This design was run with a modified .lib file in place of the original IHP SG13G2 PDK's. Gate delays, capacitances and power were changed (see the excerpt below), so these are not the results of the original IHP SG13G2. The PDK's .lef, .gds and wire RC files are unchanged.

## src/rtl/uart_tx.sv

```systemverilog
// UART transmitter: start bit, LSB-first data, optional parity and one stop bit.
// Each bit lasts Prescale CLK cycles; a Prescale of 0 gives 64 cycles per bit.
module uart_tx #(
  parameter int unsigned DATA_WIDTH = 8
) (
  input  logic                  CLK,
  input  logic                  RST,
  input  logic [DATA_WIDTH-1:0] P_DATA,
  input  logic                  Data_Valid,
  input  logic                  PAR_EN,
  input  logic                  PAR_TYP,
  input  logic [5:0]            Prescale,
  output logic                  TX_OUT,
  output logic                  Busy
);

  typedef enum logic [2:0] {
    IDLE,
    START,
    DATA,
    PARITY,
    STOP
  } state_t;

  state_t                state_q;
  logic [5:0]            edge_cnt_q;
  logic [5:0]            presc_q;
  logic [3:0]            bit_cnt_q;
  logic [DATA_WIDTH-1:0] data_q;
  logic [DATA_WIDTH-1:0] sh_q;
  logic                  par_en_q;
  logic                  par_typ_q;
  logic                  tx_q;
  logic                  busy_q;

  logic bit_end;
  logic last_data;

  // 6-bit wrap makes a latched Prescale of 0 behave as 64.
  assign bit_end   = (edge_cnt_q == presc_q - 6'd1);
  assign last_data = (bit_cnt_q == 4'(DATA_WIDTH - 1));

  always_ff @(posedge CLK) begin
    if (RST) begin
      state_q    <= IDLE;
      edge_cnt_q <= '0;
      presc_q    <= '0;
      bit_cnt_q  <= '0;
      data_q     <= '0;
      sh_q       <= '0;
      par_en_q   <= 1'b0;
      par_typ_q  <= 1'b0;
      tx_q       <= 1'b1;
      busy_q     <= 1'b0;
    end else begin
      if (state_q == IDLE || bit_end) begin
        edge_cnt_q <= '0;
      end else begin
        edge_cnt_q <= edge_cnt_q + 6'd1;
      end

      case (state_q)
        IDLE: begin
          if (Data_Valid) begin
            data_q    <= P_DATA;
            par_en_q  <= PAR_EN;
            par_typ_q <= PAR_TYP;
            presc_q   <= Prescale;
            tx_q      <= 1'b0;
            busy_q    <= 1'b1;
            state_q   <= START;
          end
        end
        START: begin
          if (bit_end) begin
            bit_cnt_q <= '0;
            tx_q      <= data_q[0];
            sh_q      <= data_q >> 1;
            state_q   <= DATA;
          end
        end
        DATA: begin
          if (bit_end) begin
            bit_cnt_q <= bit_cnt_q + 4'd1;
            if (!last_data) begin
              tx_q <= sh_q[0];
              sh_q <= sh_q >> 1;
            end else if (par_en_q) begin
              tx_q    <= (^data_q) ^ par_typ_q;
              state_q <= PARITY;
            end else begin
              tx_q    <= 1'b1;
              state_q <= STOP;
            end
          end
        end
        PARITY: begin
          if (bit_end) begin
            tx_q    <= 1'b1;
            state_q <= STOP;
          end
        end
        STOP: begin
          if (bit_end) begin
            tx_q    <= 1'b1;
            busy_q  <= 1'b0;
            state_q <= IDLE;
          end
        end
        default: begin
          tx_q    <= 1'b1;
          busy_q  <= 1'b0;
          state_q <= IDLE;
        end
      endcase
    end
  end

  assign TX_OUT = tx_q;
  assign Busy   = busy_q;

endmodule

```

## config.mk

```make
export PLATFORM = ihp-sg13g2
export DESIGN_NAME = uart_tx
export DESIGN_NICKNAME = d
export VERILOG_FILES = /design/src/rtl/uart_tx.sv
export SDC_FILE = /design/constraint.sdc
export NUM_CORES = 1
export LEC_CHECK = 0
export BUFFER_PORTS_ARGS = -buffer_cell sg13g2_buf_2
export CAP_MARGIN = 10
export CORE_MARGIN = 20
export CORE_UTILIZATION = 55
export DETAILED_ROUTE_END_ITERATION = 7
export LIB_FILES = /design/modified/sg13g2_stdcell_typ_1p20V_25C.lib
export PLACE_DENSITY_LB_ADDON = 0.15
export SETUP_SLACK_MARGIN = 0.15
export SYNTH_ARGS = -nofsm -noshare
export SYNTH_HDL_FRONTEND = slang
export SYNTH_SLANG_ARGS = --single-unit
```

## constraint.sdc

```tcl
create_clock -name CLK -period 2.28 [get_ports CLK]
set_input_delay 0.342 -clock CLK [delete_from_list [all_inputs] [get_ports CLK]]
set_output_delay 0.342 -clock CLK [all_outputs]
set_load 0.01 [all_outputs]
```

## ihp-sg13g2_excerpts/config.mk

```make
# Some lines of ihp-sg13g2/config.mk
# A value set with ?= is a default, which the design's own settings replace.
export DONT_USE_CELLS += \
sg13g2_lgcp_1 \
sg13g2_sighold \
sg13g2_slgcp_1 \
sg13g2_dfrbp_2
export IO_PLACER_V ?= Metal2
export IO_PLACER_H ?= Metal3
export CORE_MARGIN ?= 17.5
export PLACE_DENSITY ?= 0.65
export MIN_ROUTING_LAYER    ?= Metal2
export MAX_ROUTING_LAYER    ?= Metal5
```

## ihp-sg13g2_excerpts/tech.lef

```lef
# Some lines of ihp-sg13g2/lef/sg13g2_tech.lef
LAYER Metal2
  TYPE ROUTING ;
  DIRECTION VERTICAL ;
  PITCH 0.48 ;
  WIDTH 0.20 ;
END Metal2
LAYER Metal3
  TYPE ROUTING ;
  DIRECTION HORIZONTAL ;
  PITCH 0.42 ;
  WIDTH 0.20 ;
END Metal3
LAYER Metal4
  TYPE ROUTING ;
  DIRECTION VERTICAL ;
  PITCH 0.48 ;
  WIDTH 0.20 ;
END Metal4
LAYER Metal5
  TYPE ROUTING ;
  DIRECTION HORIZONTAL ;
  PITCH 0.42 ;
  WIDTH 0.20 ;
END Metal5
# Some lines of ihp-sg13g2/lef/sg13g2_stdcell.lef
SITE CoreSite
  CLASS CORE ;
  SIZE 0.48 BY 3.78 ;
END CoreSite
```

## ihp-sg13g2_excerpts/setRC.tcl

```tcl
# Some lines of ihp-sg13g2/setRC.tcl
# Resistance in kohm and capacitance in pF, per um of wire. Final timing uses extracted values instead.
set_layer_rc -layer Metal2 -resistance 2.53519E-03 -capacitance 1.69121E-04
set_layer_rc -layer Metal3 -resistance 1.54329E-03 -capacitance 1.82832E-04
set_layer_rc -layer Metal4 -resistance 6.31424E-04 -capacitance 1.66454E-04
set_layer_rc -layer Metal5 -resistance 6.84051E-04 -capacitance 8.57431E-05
set_wire_rc -signal -resistance 2.07259E-03 -capacitance 1.73072E-04
set_wire_rc -clock -resistance 2.48603E-03 -capacitance 1.44812E-04
```

## ihp-sg13g2_excerpts/modified/cells.lib

```liberty
/* modified .lib (not the original values) */
/* Excerpt of the modified library that the flow read. Cells: for some kinds of gate, the type with
   the most total area after synthesis. It also covers part of the worst setup path after synthesis.
   Delay tables are given for some arcs of that path, cut to the rows and columns near its slews and
   loads. Of an arc's conditions, only those that set its delay on the path are kept. The other
   tables are samples, cut to their first index points. Other cells, attributes and tables are
   omitted. */
/* /design/modified/sg13g2_stdcell_typ_1p20V_25C.lib (modified) */
library (sg13g2_stdcell_typ_1p20V_25C) {
  delay_model : table_lookup;
  capacitive_load_unit (1,pf);
  leakage_power_unit : "1pW";
  time_unit : "1ns";
  voltage_unit : "1V";
  nom_voltage : 1.2;
  power_lut_template (POWER_7x7ds1) {
    variable_1 : input_transition_time;
    variable_2 : total_output_net_capacitance;
  }
  lu_table_template (TIMING_DELAY_7x7ds1) {
    variable_1 : input_net_transition;
    variable_2 : total_output_net_capacitance;
  }
  power_lut_template (passive_POWER_7x1ds1) {
    variable_1 : input_transition_time;
  }
  cell (sg13g2_a21oi_1) {
    area : 9.072;
    cell_leakage_power : 242.691;
    pin (Y) {
      direction : "output";
      function : "!((A1*A2)+B1)";
      internal_power () {
        related_pin : "B1";
        rise_power (POWER_7x7ds1) {
          index_1 ("0.0186, 0.0966");
          index_2 ("0.001, 0.0234, 0.039");
          values ( \
            "0.00143311, 0.00171904, 0.00169266", \
            "0.00139512, 0.00156001, 0.0015907" \
          );
        }
      }
    }
    pin (A1) {
      direction : "input";
      capacitance : 0.00415921;
    }
    pin (A2) {
      direction : "input";
      capacitance : 0.0042083;
    }
    pin (B1) {
      direction : "input";
      capacitance : 0.00397204;
    }
  }
  cell (sg13g2_a221oi_1) {
    area : 14.5152;
    pin (Y) {
      direction : "output";
      function : "!((A1*A2)+(B1*B2)+C1)";
      timing () {
        related_pin : "B1";
        timing_sense : negative_unate;
        timing_type : combinational;
        when : "(A1 * !A2 * B2 * !C1)";
        cell_fall (TIMING_DELAY_7x7ds1) {
          index_1 ("0.0966, 0.174");
          index_2 ("0.001, 0.0234, 0.039");
          values ( \
            "0.0849587, 0.201154, 0.272518", \
            "0.107041, 0.242242, 0.317299" \
          );
        }
      }
    }
    pin (A1) {
      direction : "input";
      capacitance : 0.00409384;
    }
    pin (A2) {
      direction : "input";
      capacitance : 0.00414341;
    }
    pin (B1) {
      direction : "input";
      capacitance : 0.00403585;
    }
    pin (B2) {
      direction : "input";
      capacitance : 0.00416841;
    }
    pin (C1) {
      direction : "input";
      capacitance : 0.00394114;
    }
  }
  cell (sg13g2_and2_1) {
    area : 9.072;
    cell_leakage_power : 211.919;
    pin (X) {
      direction : "output";
      function : "(A*B)";
      timing () {
        related_pin : "A";
        timing_sense : positive_unate;
        timing_type : combinational;
        cell_rise (TIMING_DELAY_7x7ds1) {
          index_1 ("0.0186, 0.0966");
          index_2 ("0.001, 0.0234, 0.039");
          values ( \
            "0.0629826, 0.128328, 0.169846", \
            "0.0935628, 0.159833, 0.201278" \
          );
        }
      }
    }
    pin (A) {
      direction : "input";
      capacitance : 0.00325448;
    }
    pin (B) {
      direction : "input";
      capacitance : 0.00324623;
    }
  }
  cell (sg13g2_buf_1) {
    area : 7.2576;
    cell_leakage_power : 179.817;
    pin (X) {
      direction : "output";
      function : "A";
    }
    pin (A) {
      direction : "input";
      capacitance : 0.00230866;
    }
  }
  cell (sg13g2_buf_4) {
    area : 14.5152;
    pin (X) {
      direction : "output";
      function : "A";
      timing () {
        related_pin : "A";
        timing_sense : positive_unate;
        timing_type : combinational;
        cell_fall (TIMING_DELAY_7x7ds1) {
          index_1 ("0.0186, 0.0966, 0.174");
          index_2 ("0.001, 0.0936");
          values ( \
            "0.0711868, 0.144376", \
            "0.113823, 0.188163", \
            "0.141958, 0.218676" \
          );
        }
      }
    }
    pin (A) {
      direction : "input";
      capacitance : 0.00377619;
    }
  }
  cell (sg13g2_buf_8) {
    area : 23.5872;
    pin (X) {
      direction : "output";
      function : "A";
      timing () {
        related_pin : "A";
        timing_sense : positive_unate;
        timing_type : combinational;
        cell_fall (TIMING_DELAY_7x7ds1) {
          index_1 ("0.0186, 0.0966, 0.174");
          index_2 ("0.001, 0.1872");
          values ( \
            "0.0718665, 0.146586", \
            "0.114226, 0.190324", \
            "0.142428, 0.220994" \
          );
        }
      }
    }
    pin (A) {
      direction : "input";
      capacitance : 0.0087371;
    }
  }
  cell (sg13g2_dfrbpq_1) {
    area : 48.9888;
    cell_leakage_power : 1005.72;
    pin (Q) {
      direction : "output";
      function : "IQ";
      timing () {
        related_pin : "CLK";
        timing_sense : non_unate;
        timing_type : rising_edge;
        cell_fall (TIMING_DELAY_7x7ds1) {
          index_1 ("0.0186, 0.0966, 0.174");
          index_2 ("0.001, 0.0234, 0.039");
          values ( \
            "0.155828, 0.211209, 0.246168", \
            "0.193813, 0.249322, 0.284419", \
            "0.219349, 0.274828, 0.309887" \
          );
        }
      }
    }
    pin (CLK) {
      direction : "input";
      capacitance : 0.00285277;
      internal_power () {
        rise_power (passive_POWER_7x1ds1) {
          index_1 ("0.0186, 0.0966, 0.174");
          values ( \
            "0.00629668, 0.00607648, 0.00609153" \
          );
        }
      }
    }
    pin (D) {
      direction : "input";
      capacitance : 0.00146221;
    }
    pin (RESET_B) {
      direction : "input";
      capacitance : 0.00523926;
    }
    ff (IQ,IQN) {
      clear : "RESET_B'";
      clocked_on : "CLK";
      next_state : "D";
    }
  }
  cell (sg13g2_inv_1) {
    area : 5.4432;
    cell_leakage_power : 152.468;
    pin (Y) {
      direction : "output";
      function : "!(A)";
      timing () {
        related_pin : "A";
        timing_sense : negative_unate;
        timing_type : combinational;
        cell_rise (TIMING_DELAY_7x7ds1) {
          index_1 ("0.0186, 0.0966");
          index_2 ("0.001, 0.0234, 0.039");
          values ( \
            "0.034343, 0.141778, 0.213989", \
            "0.0665218, 0.212723, 0.287811" \
          );
        }
      }
    }
    pin (A) {
      direction : "input";
      capacitance : 0.00367034;
    }
  }
  cell (sg13g2_mux2_1) {
    area : 18.144;
    cell_leakage_power : 731.627;
    pin (X) {
      direction : "output";
      function : "(!S*A0)+(S*A1)";
      timing () {
        related_pin : "A0";
        timing_sense : positive_unate;
        timing_type : combinational;
        cell_rise (TIMING_DELAY_7x7ds1) {
          index_1 ("0.0186, 0.0966, 0.174");
          index_2 ("0.001, 0.0234, 0.039");
          values ( \
            "0.0793178, 0.150218, 0.194784", \
            "0.114972, 0.186207, 0.23087", \
            "0.139235, 0.211366, 0.256173" \
          );
        }
      }
    }
    pin (A0) {
      direction : "input";
      capacitance : 0.00300299;
    }
    pin (A1) {
      direction : "input";
      capacitance : 0.00311538;
    }
    pin (S) {
      direction : "input";
      capacitance : 0.00545433;
    }
  }
  cell (sg13g2_nand2_1) {
    area : 7.2576;
    cell_leakage_power : 221.8;
    pin (Y) {
      direction : "output";
      function : "!(A*B)";
      timing () {
        related_pin : "A";
        timing_sense : negative_unate;
        timing_type : combinational;
        cell_rise (TIMING_DELAY_7x7ds1) {
          index_1 ("0.0186, 0.0966, 0.174");
          index_2 ("0.001, 0.0234");
          values ( \
            "0.0211277, 0.0807801", \
            "0.0406462, 0.120447", \
            "0.0503867, 0.151876" \
          );
        }
      }
      internal_power () {
        related_pin : "B";
        rise_power (POWER_7x7ds1) {
          index_1 ("0.0186, 0.0966, 0.174");
          index_2 ("0.001, 0.0234");
          values ( \
            "0.00132352, 0.00142363", \
            "0.00122002, 0.00133127", \
            "0.00129895, 0.00128942" \
          );
        }
      }
    }
    pin (A) {
      direction : "input";
      capacitance : 0.00389601;
    }
    pin (B) {
      direction : "input";
      capacitance : 0.00402046;
    }
  }
  cell (sg13g2_nor2b_1) {
    area : 9.072;
    cell_leakage_power : 293.081;
    pin (Y) {
      direction : "output";
      function : "!(A+!B_N)";
    }
    pin (A) {
      direction : "input";
      capacitance : 0.00350818;
    }
    pin (B_N) {
      direction : "input";
      capacitance : 0.00271912;
    }
  }
  cell (sg13g2_nor4_2) {
    area : 21.7728;
    pin (Y) {
      direction : "output";
      function : "!(A+B+C+D)";
      timing () {
        related_pin : "A";
        timing_sense : negative_unate;
        timing_type : combinational;
        cell_rise (TIMING_DELAY_7x7ds1) {
          index_1 ("0.0186, 0.0966");
          index_2 ("0.001, 0.0468");
          values ( \
            "0.132333, 0.459476", \
            "0.162625, 0.490423" \
          );
        }
      }
    }
    pin (A) {
      direction : "input";
      capacitance : 0.00691066;
    }
    pin (B) {
      direction : "input";
      capacitance : 0.00686059;
    }
    pin (C) {
      direction : "input";
      capacitance : 0.00680647;
    }
    pin (D) {
      direction : "input";
      capacitance : 0.00664076;
    }
  }
  cell (sg13g2_o21ai_1) {
    area : 9.072;
    cell_leakage_power : 330.53;
    pin (Y) {
      direction : "output";
      function : "!((A1+A2)*B1)";
      timing () {
        related_pin : "A1";
        timing_sense : negative_unate;
        timing_type : combinational;
        cell_rise (TIMING_DELAY_7x7ds1) {
          index_1 ("0.0186, 0.0966, 0.174");
          index_2 ("0.001, 0.0234, 0.039");
          values ( \
            "0.0929097, 0.310842, 0.460068", \
            "0.132534, 0.355884, 0.505504", \
            "0.158299, 0.394433, 0.544601" \
          );
        }
      }
    }
    pin (A1) {
      direction : "input";
      capacitance : 0.00482132;
    }
    pin (A2) {
      direction : "input";
      capacitance : 0.00477706;
    }
    pin (B1) {
      direction : "input";
      capacitance : 0.00458977;
    }
  }
  cell (sg13g2_or2_1) {
    area : 9.072;
    cell_leakage_power : 205.662;
    pin (X) {
      direction : "output";
      function : "(A+B)";
      timing () {
        related_pin : "A";
        timing_sense : positive_unate;
        timing_type : combinational;
        cell_rise (TIMING_DELAY_7x7ds1) {
          index_1 ("0.0186, 0.0966");
          index_2 ("0.001, 0.0234, 0.039");
          values ( \
            "0.0732767, 0.159043, 0.215506", \
            "0.12159, 0.208036, 0.264568" \
          );
        }
      }
    }
    pin (A) {
      direction : "input";
      capacitance : 0.00348094;
    }
    pin (B) {
      direction : "input";
      capacitance : 0.00323894;
    }
  }
  cell (sg13g2_tiehi) {
    area : 7.2576;
    cell_leakage_power : 165.488;
    pin (L_HI) {
      direction : "output";
      function : "1";
    }
  }
  cell (sg13g2_xnor2_1) {
    area : 14.5152;
    cell_leakage_power : 477.179;
    pin (Y) {
      direction : "output";
      function : "!(A^B)";
      timing () {
        related_pin : "B";
        timing_sense : positive_unate;
        timing_type : combinational;
        when : "A";
        cell_rise (TIMING_DELAY_7x7ds1) {
          index_1 ("0.0966, 0.174, 0.3294");
          index_2 ("0.001, 0.0234");
          values ( \
            "0.16354, 0.274919", \
            "0.198337, 0.311174", \
            "0.247488, 0.364395" \
          );
        }
      }
    }
    pin (A) {
      direction : "input";
      capacitance : 0.00612775;
    }
    pin (B) {
      direction : "input";
      capacitance : 0.00554626;
    }
  }
}
```

# results with the modified .lib
# == Cells and area after synthesis, for the excerpt's cell types ==
# synth_cell_usage
cell,count,area_um2
dfrbpq_1,38,1861.6
a21oi_1,34,308.4
nand2_1,37,268.5
xnor2_1,13,188.7
nor2b_1,15,136.1
and2_1,13,117.9
o21ai_1,10,90.7
buf_1,9,65.3
a221oi_1,4,58.1
buf_8,2,47.2
nor4_2,2,43.5
mux2_1,2,36.3
or2_1,4,36.3
buf_4,2,29.0
inv_1,5,27.2
tiehi,1,7.3
other types (16),64,676.8
all cells,255,3998.9

# == Worst setup path after synthesis, arc by arc ==
# OpenSTA, ideal clock, no wires.
# synth_path_start
path_type,register to register
launch_clk_at_ns,0.0000
# synth_arcs
cell,arc,edges,in_slew_ns,fanout,load_pF,arc_delay_ns
dfrbpq_1,CLK->Q,rise->fall,0.0000,1,0.0086,0.1655
buf_8,A->X,fall->fall,0.0366,8,0.0320,0.0942
nor4_2,B->Y,fall->rise,0.0320,2,0.0092,0.1901
xnor2_1,B->Y,rise->rise,0.1699,1,0.0040,0.2117
a221oi_1,B1->Y,rise->fall,0.1436,1,0.0036,0.1133
buf_4,A->X,fall->fall,0.0897,9,0.0394,0.1408
nor4_2,A->Y,fall->rise,0.0525,4,0.0186,0.2717
buf_8,A->X,rise->rise,0.2621,10,0.0377,0.1754
nor2_1,B->Y,rise->fall,0.0486,1,0.0069,0.0551
nor3_2,B->Y,fall->rise,0.0443,1,0.0014,0.0890
# synth_path_end
arrival_time_ns,1.5069
t_required_ns,2.1463
slack_ns,0.6394

# results with the modified .lib
==> results.cfg <==
[outcome]
status = completed

[synth]
synth_area_leader_cell = dfrbpq_1
yosysWarnings = 1
synth_seq_cells = 38
ys.flop_type = dfrbpq_1
ys_seq_area_share_pct = 46.6
avgSynthCellArea_um2 = 15.7
synth_area_leaders = dfrbpq_1 47%, a21oi_1 7.7%, nand2_1 6.7%
synth_cell_types = 32
synth_area_um2 = 4000
netlist_instances = 255
netlist.area_leader.share_pct = 46.6

[critical_path]
critPathCaptureType = flip-flop
required_ps = 2410
worstPathCellList = nor4_2 -> xnor2_1 -> a221oi_1 -> buf_1 -> or3_2 -> o21ai_1 -> a21oi_1
critPathBufInv = 1
critical-path-max-stage-delay_ps = 370
worstSetupPathType = reg2reg
critPathMaxFanout = 8
crit_start = presc_q[1]
crit_arrival_ps = 2060
crit_slowest_cell = or3_2
r2r-start = presc_q[1]
start_kind = flip-flop
crit_family = simple AND/OR/NAND/NOR gates

[clocking]
cts.sinks = 38
path_clk_slew_ps = 50
clk_latency_ps = 260
cts_tree = done
htreeDepth = 3
hold_buffers = 0
cts.path.max_buffers = 2
cts_setup_buffers = 0
numCtsBuffers = 9
cts_resized = 0
root_buffer = buf_4

[global_route]
antenna_found_initial = 0
grt-ovfl-total = 0
first_global_vias = 1819
grt_pass1_wl_um = 10400
grt_max_degree = 9
grt_usage_pct = 5.80

[placement]
place_area_um2 = 4430
dp_slack_ps = 326
port_buffers = 20
dp_hpwl_um = 4820
post-place-cells = 316
globalplace.congestion = 0.518

[sta]
period_share_pct = 84.5
fin_setup_tns_ps = 0
hold_viol = 0
drv_fanout = 0
rsz0062_at_grt = no
tightest_slew_ps = 416
setup_slack_ps = 352
fin_crit_ps = 1930
fmax_ghz = 0.519
relSlewSlack_pct = 83.4
finalMaxSlewViolations = 0
setup_viol = 0
fin_worst_skew_ps = 5.12

[final_layout]
nFillCells = 346
drive_gt1_share_pct = 13.3
nNetsFinal = 349
antenna_cells_inserted = 0
syn2layout_area_growth_pct = 15.0
fin_cells = 330
finalInstanceArea_um2 = 4600

[min_path]
min_path_type = in2reg
worstHoldStart = P_DATA[2]

[power_and_ir_drop]
powerDensity_nw_per_um2 = 203
finalPower_uw = 932
irDropWorstVdd_mv = 2.83
combPwrFrac_pct = 12.8
p_int_uw = 688
p_switching_uw = 244
clockPowerShare_pct = 28.9
seq_power_share_pct = 58.3
leakage_nw = 390
sw_frac_of_total_pct = 26.2

[drt]
drc_errors = 0
drt_wl_total_um = 6120
drtIter0Drc = 58
firstDrtPassIters = 4
vias = 1818
via_per_inst = 5.51
drtAntennaViolNets = 0
wire_per_inst_um = 18.5

[floorplan]
io_pins = 21
start_util_pct = 59.3
placementRows = 21
num_tap_cells = 0
fp.dieH_um = 125
die_w_um = 125
dieArea_um2 = 15700
core_area_um2 = 6740

[run]
maxCapViolCount = 0
cells in the final DEF, fill, tap and decap left out, types with 3 or more instances in the layout:
cell type and n:
tiehi 38, buf_1 22, nand3_1 6, nor4_1 10, a221oi_1 4, buf_4 9, buf_2 22, a21oi_1 34
dfrbpq_1 38, nor2_1 18, nand2_1 37, nor2b_1 15, o21ai_1 10, or2_1 4, and2_1 13, nor3_2 7
nand2b_1 5, xnor2_1 13, inv_1 5, xor2_1 3
sequential cells by signal, summed over array words and instances (netlist names), 3 cells and up:
signal and count:
presc_q 6, state_q 3, bit_cnt_q 4, edge_cnt_q 6, data_q 8, sh_q 7
worst register-to-register path, stage delays in order (launching register included):
cell and delay [ps]:
dfrbpq_1 260, nor4_2 240, xnor2_1 220, a221oi_1 180
buf_1 220, or3_2 370, o21ai_1 200, a21oi_1 110
cell families after synthesis:
kind of cell | synth area share, %
AND/OR/NAND/NOR | 29.8
AO/OA/AOI/OAI | 12.1
flip-flops | 46.6
buffers and inverters | 4.67
XOR/XNOR | 5.81
multiplexers | 0.907
other | 0.181
final timing paths:
check                to  slack (ps)  depth (start not counted)
max reg2reg  state_q[1]         350                          7
min           data_q[2]         270                          3
max          state_q[1]         350                          7
min reg2reg   par_typ_q         330                          2
Yosys cell counts (all sizes together) (4+ instances only):
cell type and number:
dfrbpq 38, nand2 37, a21oi 35, nor2 19, buf 15, nor2b 15, and2 13, xnor2 13
nor4 12, o21ai 10, nor3 9, nand3 6, inv 5, nand2b 5, a221oi 4, or2 4
or3 4
final cells by class:
class	instances	area, um^2	share of cell area, %
tie cells	38	276	6.00
clock buffers	11	149	3.24
multi-input cells	196	1940	42.3
repair buffers	42	341	7.42
inverters	5	27.2	0.592
flip-flops and latches	38	1860	40.5
power by group through the flow:
stage                     combinational [mW]  clock (mW)  sequential (mW)
after global routing                   0.136       0.304            0.546
final                                  0.119       0.269            0.544
after global placement                 0.115           0            0.550
after CTS                              0.118       0.281            0.544
after detailed placement               0.117           0            0.551
after floorplan                       0.0919           0            0.546
routing by layer:
| metal | vias up | GRT usage [%] | wire, um |
|---|---|---|---|
| Metal1 | 1007 | - | - |
| Metal2 | 779 | 13.7 | 2980 |
| Metal3 | 32 | 9.94 | 2940 |
| Metal4 | 0 | 0 | 194 |
| Metal5 | - | 0 | 0 |
stage by stage:
| stage | util (%) | hold WS, ps |
|---|---|---|
| after floorplan | - | 296 |
| after global placement | 65.6 | 316 |
| after detailed placement | 65.6 | 321 |
| after CTS | 67.9 | 258 |
| after global routing | 68.2 | 255 |
| final | 68.2 | 272 |
No activity file was read; power rests on OpenSTA's default activity.
